**src/rtl/d_mem_responder.sv**
```systemverilog
// ---------------------------------------------------------------------------
// d_mem_responder
//   Data-memory responder for the MIPS core's load/store path. It accepts one
//   word read/write request at a time over a valid/ready handshake, waits
//   WAIT_CYCLES wait states, performs the access on an internal word array,
//   then holds the response until the requester accepts it. Use it in place
//   of the zero-latency d_mem when modelling slow memory.
//
//   Optional feature (compile-time macro DMEM_MISALIGN_CHECK_EN):
//     When defined, any request with addr[1:0] != 0 skips the array (stores
//     are dropped) and responds with rsp_err=1, rsp_rdata=0.
//     When undefined, addr[1:0] is ignored and rsp_err is always 0.
//
// Parameters
//   DEPTH        number of 32-bit words (power of two, >= 2)
//   WAIT_CYCLES  wait states between request accept and access (0..15)
//
// Ports
//   clock      in   rising-edge clock
//   reset      in   asynchronous, active-high reset
//   req_valid  in   request present
//   req_ready  out  responder can accept a request (IDLE, reset low)
//   req_we     in   1 = store word, 0 = load word
//   req_addr   in   byte address; word index is addr[log2(DEPTH)+1:2]
//   req_wdata  in   store data
//   rsp_valid  out  response present
//   rsp_ready  in   requester accepts the response
//   rsp_rdata  out  load data, or an echo of the stored word for stores
//   rsp_err    out  misaligned access flag
//   busy       out  high while waiting or holding a response
// ---------------------------------------------------------------------------
module d_mem_responder #(
   parameter int unsigned DEPTH       = 64,
   parameter int unsigned WAIT_CYCLES = 2
) (
   input  logic        clock,
   input  logic        reset,
   input  logic        req_valid,
   output logic        req_ready,
   input  logic        req_we,
   input  logic [31:0] req_addr,
   input  logic [31:0] req_wdata,
   output logic        rsp_valid,
   input  logic        rsp_ready,
   output logic [31:0] rsp_rdata,
   output logic        rsp_err,
   output logic        busy
);

   localparam int unsigned AW = $clog2(DEPTH);

   typedef enum logic [1:0] {
      StIdle,
      StWait,
      StResp
   } state_e;

   state_e         state_q, state_d;
   logic [3:0]     cnt_q, cnt_d;
   logic           we_q, we_d;
   logic [AW-1:0]  idx_q, idx_d;
   logic [31:0]    wdata_q, wdata_d;
   logic           mis_q, mis_d;
   logic [31:0]    rdata_q, rdata_d;
   logic           err_q, err_d;

   // Word array: deliberately not reset, contents survive reset.
   logic [31:0]    mem_q [DEPTH];

   logic           req_mis;
   logic           accept;
   logic           access;
   logic           mem_we;

   // Address bits that never select a word.
   logic           unused_addr;
   assign unused_addr = ^{req_addr[31:AW+2], req_addr[1:0]};

`ifdef DMEM_MISALIGN_CHECK_EN
   assign req_mis = |req_addr[1:0];
`else
   assign req_mis = 1'b0;
`endif

   // Internally, acceptance depends only on state; reset already holds the
   // state in IDLE, so the reset term is needed only on the visible port.
   assign accept = req_valid && (state_q == StIdle);
   assign access = (state_q == StWait) && (cnt_q == 4'd0);
   assign mem_we = access && we_q && !mis_q;

   // -------------------------------------------------------------------------
   // Next-state logic
   // -------------------------------------------------------------------------
   always_comb begin
      state_d = state_q;
      cnt_d   = cnt_q;
      we_d    = we_q;
      idx_d   = idx_q;
      wdata_d = wdata_q;
      mis_d   = mis_q;
      rdata_d = rdata_q;
      err_d   = err_q;

      unique case (state_q)
         StIdle: begin
            if (accept) begin
               we_d    = req_we;
               idx_d   = req_addr[AW+1:2];
               wdata_d = req_wdata;
               mis_d   = req_mis;
               cnt_d   = 4'(WAIT_CYCLES);
               state_d = StWait;
            end
         end

         StWait: begin
            if (cnt_q != 4'd0) begin
               cnt_d = cnt_q - 4'd1;
            end else begin
               state_d = StResp;
               if (mis_q) begin
                  rdata_d = 32'd0;
                  err_d   = 1'b1;
               end else if (we_q) begin
                  rdata_d = wdata_q;
                  err_d   = 1'b0;
               end else begin
                  rdata_d = mem_q[idx_q];
                  err_d   = 1'b0;
               end
            end
         end

         StResp: begin
            if (rsp_ready) begin
               state_d = StIdle;
            end
         end

         default: begin
            state_d = StIdle;
         end
      endcase
   end

   // -------------------------------------------------------------------------
   // State registers
   // -------------------------------------------------------------------------
   always_ff @(posedge clock or posedge reset) begin
      if (reset) begin
         state_q <= StIdle;
         cnt_q   <= 4'd0;
         we_q    <= 1'b0;
         idx_q   <= '0;
         wdata_q <= 32'd0;
         mis_q   <= 1'b0;
         rdata_q <= 32'd0;
         err_q   <= 1'b0;
      end else begin
         state_q <= state_d;
         cnt_q   <= cnt_d;
         we_q    <= we_d;
         idx_q   <= idx_d;
         wdata_q <= wdata_d;
         mis_q   <= mis_d;
         rdata_q <= rdata_d;
         err_q   <= err_d;
      end
   end

   // Commits only on the WAIT->RESP edge; a reset before then leaves state
   // in IDLE, so an interrupted store never lands.
   always_ff @(posedge clock) begin
      if (mem_we) begin
         mem_q[idx_q] <= wdata_q;
      end
   end

   // -------------------------------------------------------------------------
   // Outputs
   // -------------------------------------------------------------------------
   assign req_ready = (state_q == StIdle) && !reset;
   assign rsp_valid = (state_q == StResp);
   assign rsp_rdata = rdata_q;
   assign rsp_err   = err_q;
   assign busy      = (state_q != StIdle);

endmodule

```
**config.mk**
```make
export PLATFORM = ihp-sg13g2
export DESIGN_NAME = d_mem_responder
export DESIGN_NICKNAME = d
export VERILOG_FILES = /design/src/rtl/d_mem_responder.sv
export SDC_FILE = /design/constraint.sdc
export NUM_CORES = 2
export LEC_CHECK = 0
export ABC_CLOCK_PERIOD_IN_PS = 2240
export BUFFER_PORTS_ARGS = -buffer_cell sg13g2_buf_4
export CORE_MARGIN = 20
export CORE_UTILIZATION = 49
export CTS_CLUSTER_DIAMETER = 150
export DETAILED_ROUTE_END_ITERATION = 8
export PLACE_DENSITY = 0.78
export SLEW_MARGIN = 20
export SYNTH_ARGS = -nofsm -noshare
export SYNTH_HDL_FRONTEND = slang
export SYNTH_SLANG_ARGS = --single-unit
```
**constraint.sdc**
```tcl
create_clock -name clock -period 2.24 [get_ports clock]
set_input_delay 0.336 -clock clock [delete_from_list [all_inputs] [get_ports clock]]
set_output_delay 0.336 -clock clock [all_outputs]
set_load 0.1 [all_outputs]
```
==> qor.yml <==
violations: "max-fanout violations"
clock_path_buffers: 4
irDropWorstVdd_mv: 16.1
total_power_mw: 133
min_path_type: "in2reg"
synth_comb_area_leader: "multiplexers"
grt_usage: 0.137
synth_top_cell_by_area: "dfrbpq_1"
fp.dieW_um: 651
yosys_warnings: 1
drt_pass1_iterations: 5
drive_gt1_frac: 0.115
initial_utilization: 0.495
syn_area_um2: 183000
cp_max_fo: 8
maxSlewHeadroom: 0.780
path_clk_slew_ps: 30
globalplace.congestion: 0.505
root_buffer: "buf_16"
grt_pass1_wl_um: 648000
io_pins: 105
synth_cells: 7182
grt_start_max_net_pins: 17
hold_violations: 0
diodes: 0
area_growth_pct: 20.5
skew_ps: 19.7
pwr_density_cell_nw_per_um2: 605
setup_ws_ps: 48.6
clock_sinks: 2125
most-common-layout-cells: "mux2_1 (2435), dfrbpq_1 (2125), tiehi (2048)"
leakage_nw: 11100
crit_chain: "buf_4 > nand2b_1 > nor2_2 > nand2_2 > buf_8 > mux2_1"
final.setup.tns_ps: 0
final_nets: 10300
crit_path_top_delay_cell: "nand2_2"
antenna_found_initial: 3
synth_top_area_share: 0.570
endpoint_kind: "flop"
cts_tree: "done"
portBuffers: 77
core_um2: 369000
synth_compound_area_frac: 0.0613
synth-xor-area-share: 0.0000795
numCtsBuffers: 347
cts_max_level: 6
drc_errors: 0
worst_setup_path_start_kind: "flop"
nWellTaps: 0
wl_per_cell_um: 45.6
synthDistinctLibCells: 35
synthSimpleGateAreaFrac: 0.0279
pre_cts_slack_ps: -69.0
fmax_ghz: 0.456
rsz0062_at_grt: "no"
grt_overflow: 0
period_minus_slack_ps: 2190
drv_fanout: 1
syn_avg_cell_area_um2: 25.4
ant_nets: 0
insertion_delay_ps: 470
maxSlewViolCount: 0
row_count: 160
arrival_ps: 2520
drtIter0Drc: 5433
crit_path_max_incr_delay_ps: 500
ff2ff_setup_slack_ps: 50
ys_seq_area_frac: 0.570
muxShareOfSynthArea: 0.276
cap_violations: 0
dp_hpwl_um: 347000
grt_pass1_vias: 70600
criticalPathCategory: "reg2reg"
required_ps: 2570
via_per_inst: 6.79
vias: 69500
wl_um: 467000
die-area_um2: 423000
die_h_um: 651
synth-seq-cells: 2125
status: "finished, violations left"
tightest_slew_ps: 551
period_share: 0.978
setup_viol_count_final: 0
layout_commonest_cell: "mux2_1"
synthTopCellsByArea: "dfrbpq_1 (57%), mux2_1 (24%), mux4_1 (3.4%)"
## critical path: cells and delay by family, from the launching register on
kind / cells / cell delay [ps]
buffers and inverters: 2 / 500
DFF: 1 / 330
muxes: 1 / 150
and+or+nand+nor: 3 / 1070
## synth_stat cells, drive strengths merged
cell and count:
nand3 40, tielo 1, nor2b 37, a21o 56, and4 29, or2 5
nand2 100, nand4 7, nor2 129, nand2b 60, a22oi 351, nand3b 23
and3 21, mux2 2435, o21ai 281, dfrbpq 2125, tiehi 1, nor4 12
mux4 165, a21oi 131, a221oi 202, inv 14, or3 3, nor3 23
and2 48, or4 1, buf 881, xnor2 1
## layout make-up
class,count,area [µm²]
repair buffers,1513,17100
fillers,17000,149000
inverters,14,76.2
flip-flops and latches,2125,104000
multi-input cells,4160,66800
tie cells,2049,14900
clock buffers,378,17100
## sequential cells by signal, indices dropped and copies added (netlist names)
signal	count
wdata_q	32
cnt_q	4
state_q	2
idx_q	6
we_q	1
rsp_rdata	32
mem_q	2048
## through the flow
step	utilization	hold slack (ps)	cells	cell area, µm²
after floorplan	-	282	9229	198000
after global placement	0.547	299	9786	202000
after detailed placement	0.547	297	9786	202000
after CTS	0.596	18.1	10200	220000
after global routing	0.596	154	10200	220000
final	0.596	301	10200	220000
## per-layer routing
| metal | wire length, µm | track usage | up-vias |
|---|---|---|---|
| Metal2 | 222000 | 0.316 | 33900 |
| Metal5 | 2250 | 0.00121 | - |
| Metal1 | - | - | 32200 |
| Metal3 | 211000 | 0.226 | 3192 |
| Metal4 | 32200 | 0.0116 | 165 |
## power breakdown
part / internal [mW] / switching [mW]
clock network: 24.5 / 12.1
registers: 60.9 / 3.12
logic: 13.6 / 19.0
total: 99.0 / 34.2
## cell families after synthesis
kind of cell / Yosys count
other cells: 2
simple gates: 538
mux: 2600
compound gates: 1021
flops: 2125
xor+xnor: 1
buf+inv: 895
## final timing paths
check / startpoint / to / cells past startpoint
max in group asynchronous: reset / cnt_q[2]$_DFFE_PP0P_ / 4
min in group asynchronous: reset / rsp_rdata[26]$_DFFE_PP0P_ / 3
hold reg to reg: cnt_q[3]$_DFFE_PP0P_ / cnt_q[3]$_DFFE_PP0P_ / 2
setup reg to reg: idx_q[1]$_DFFE_PP0P_ / mem_q[6][11]$_DFFE_PP_ / 6
hold / removal: req_valid / cnt_q[0]$_DFFE_PP0P_ / 3
setup / recovery: idx_q[1]$_DFFE_PP0P_ / mem_q[6][11]$_DFFE_PP_ / 6
## repair_timing
item / in CTS / in global routing
hold buffers: 39 / 1
endpoints found under the hold margin: 39 / 1
setup endpoints to repair: 58 / 109
pin swaps: 2 / 4
setup buffers: 8 / 27
gates resized for setup: 2 / 4
Power figures use the tool's default switching activity.
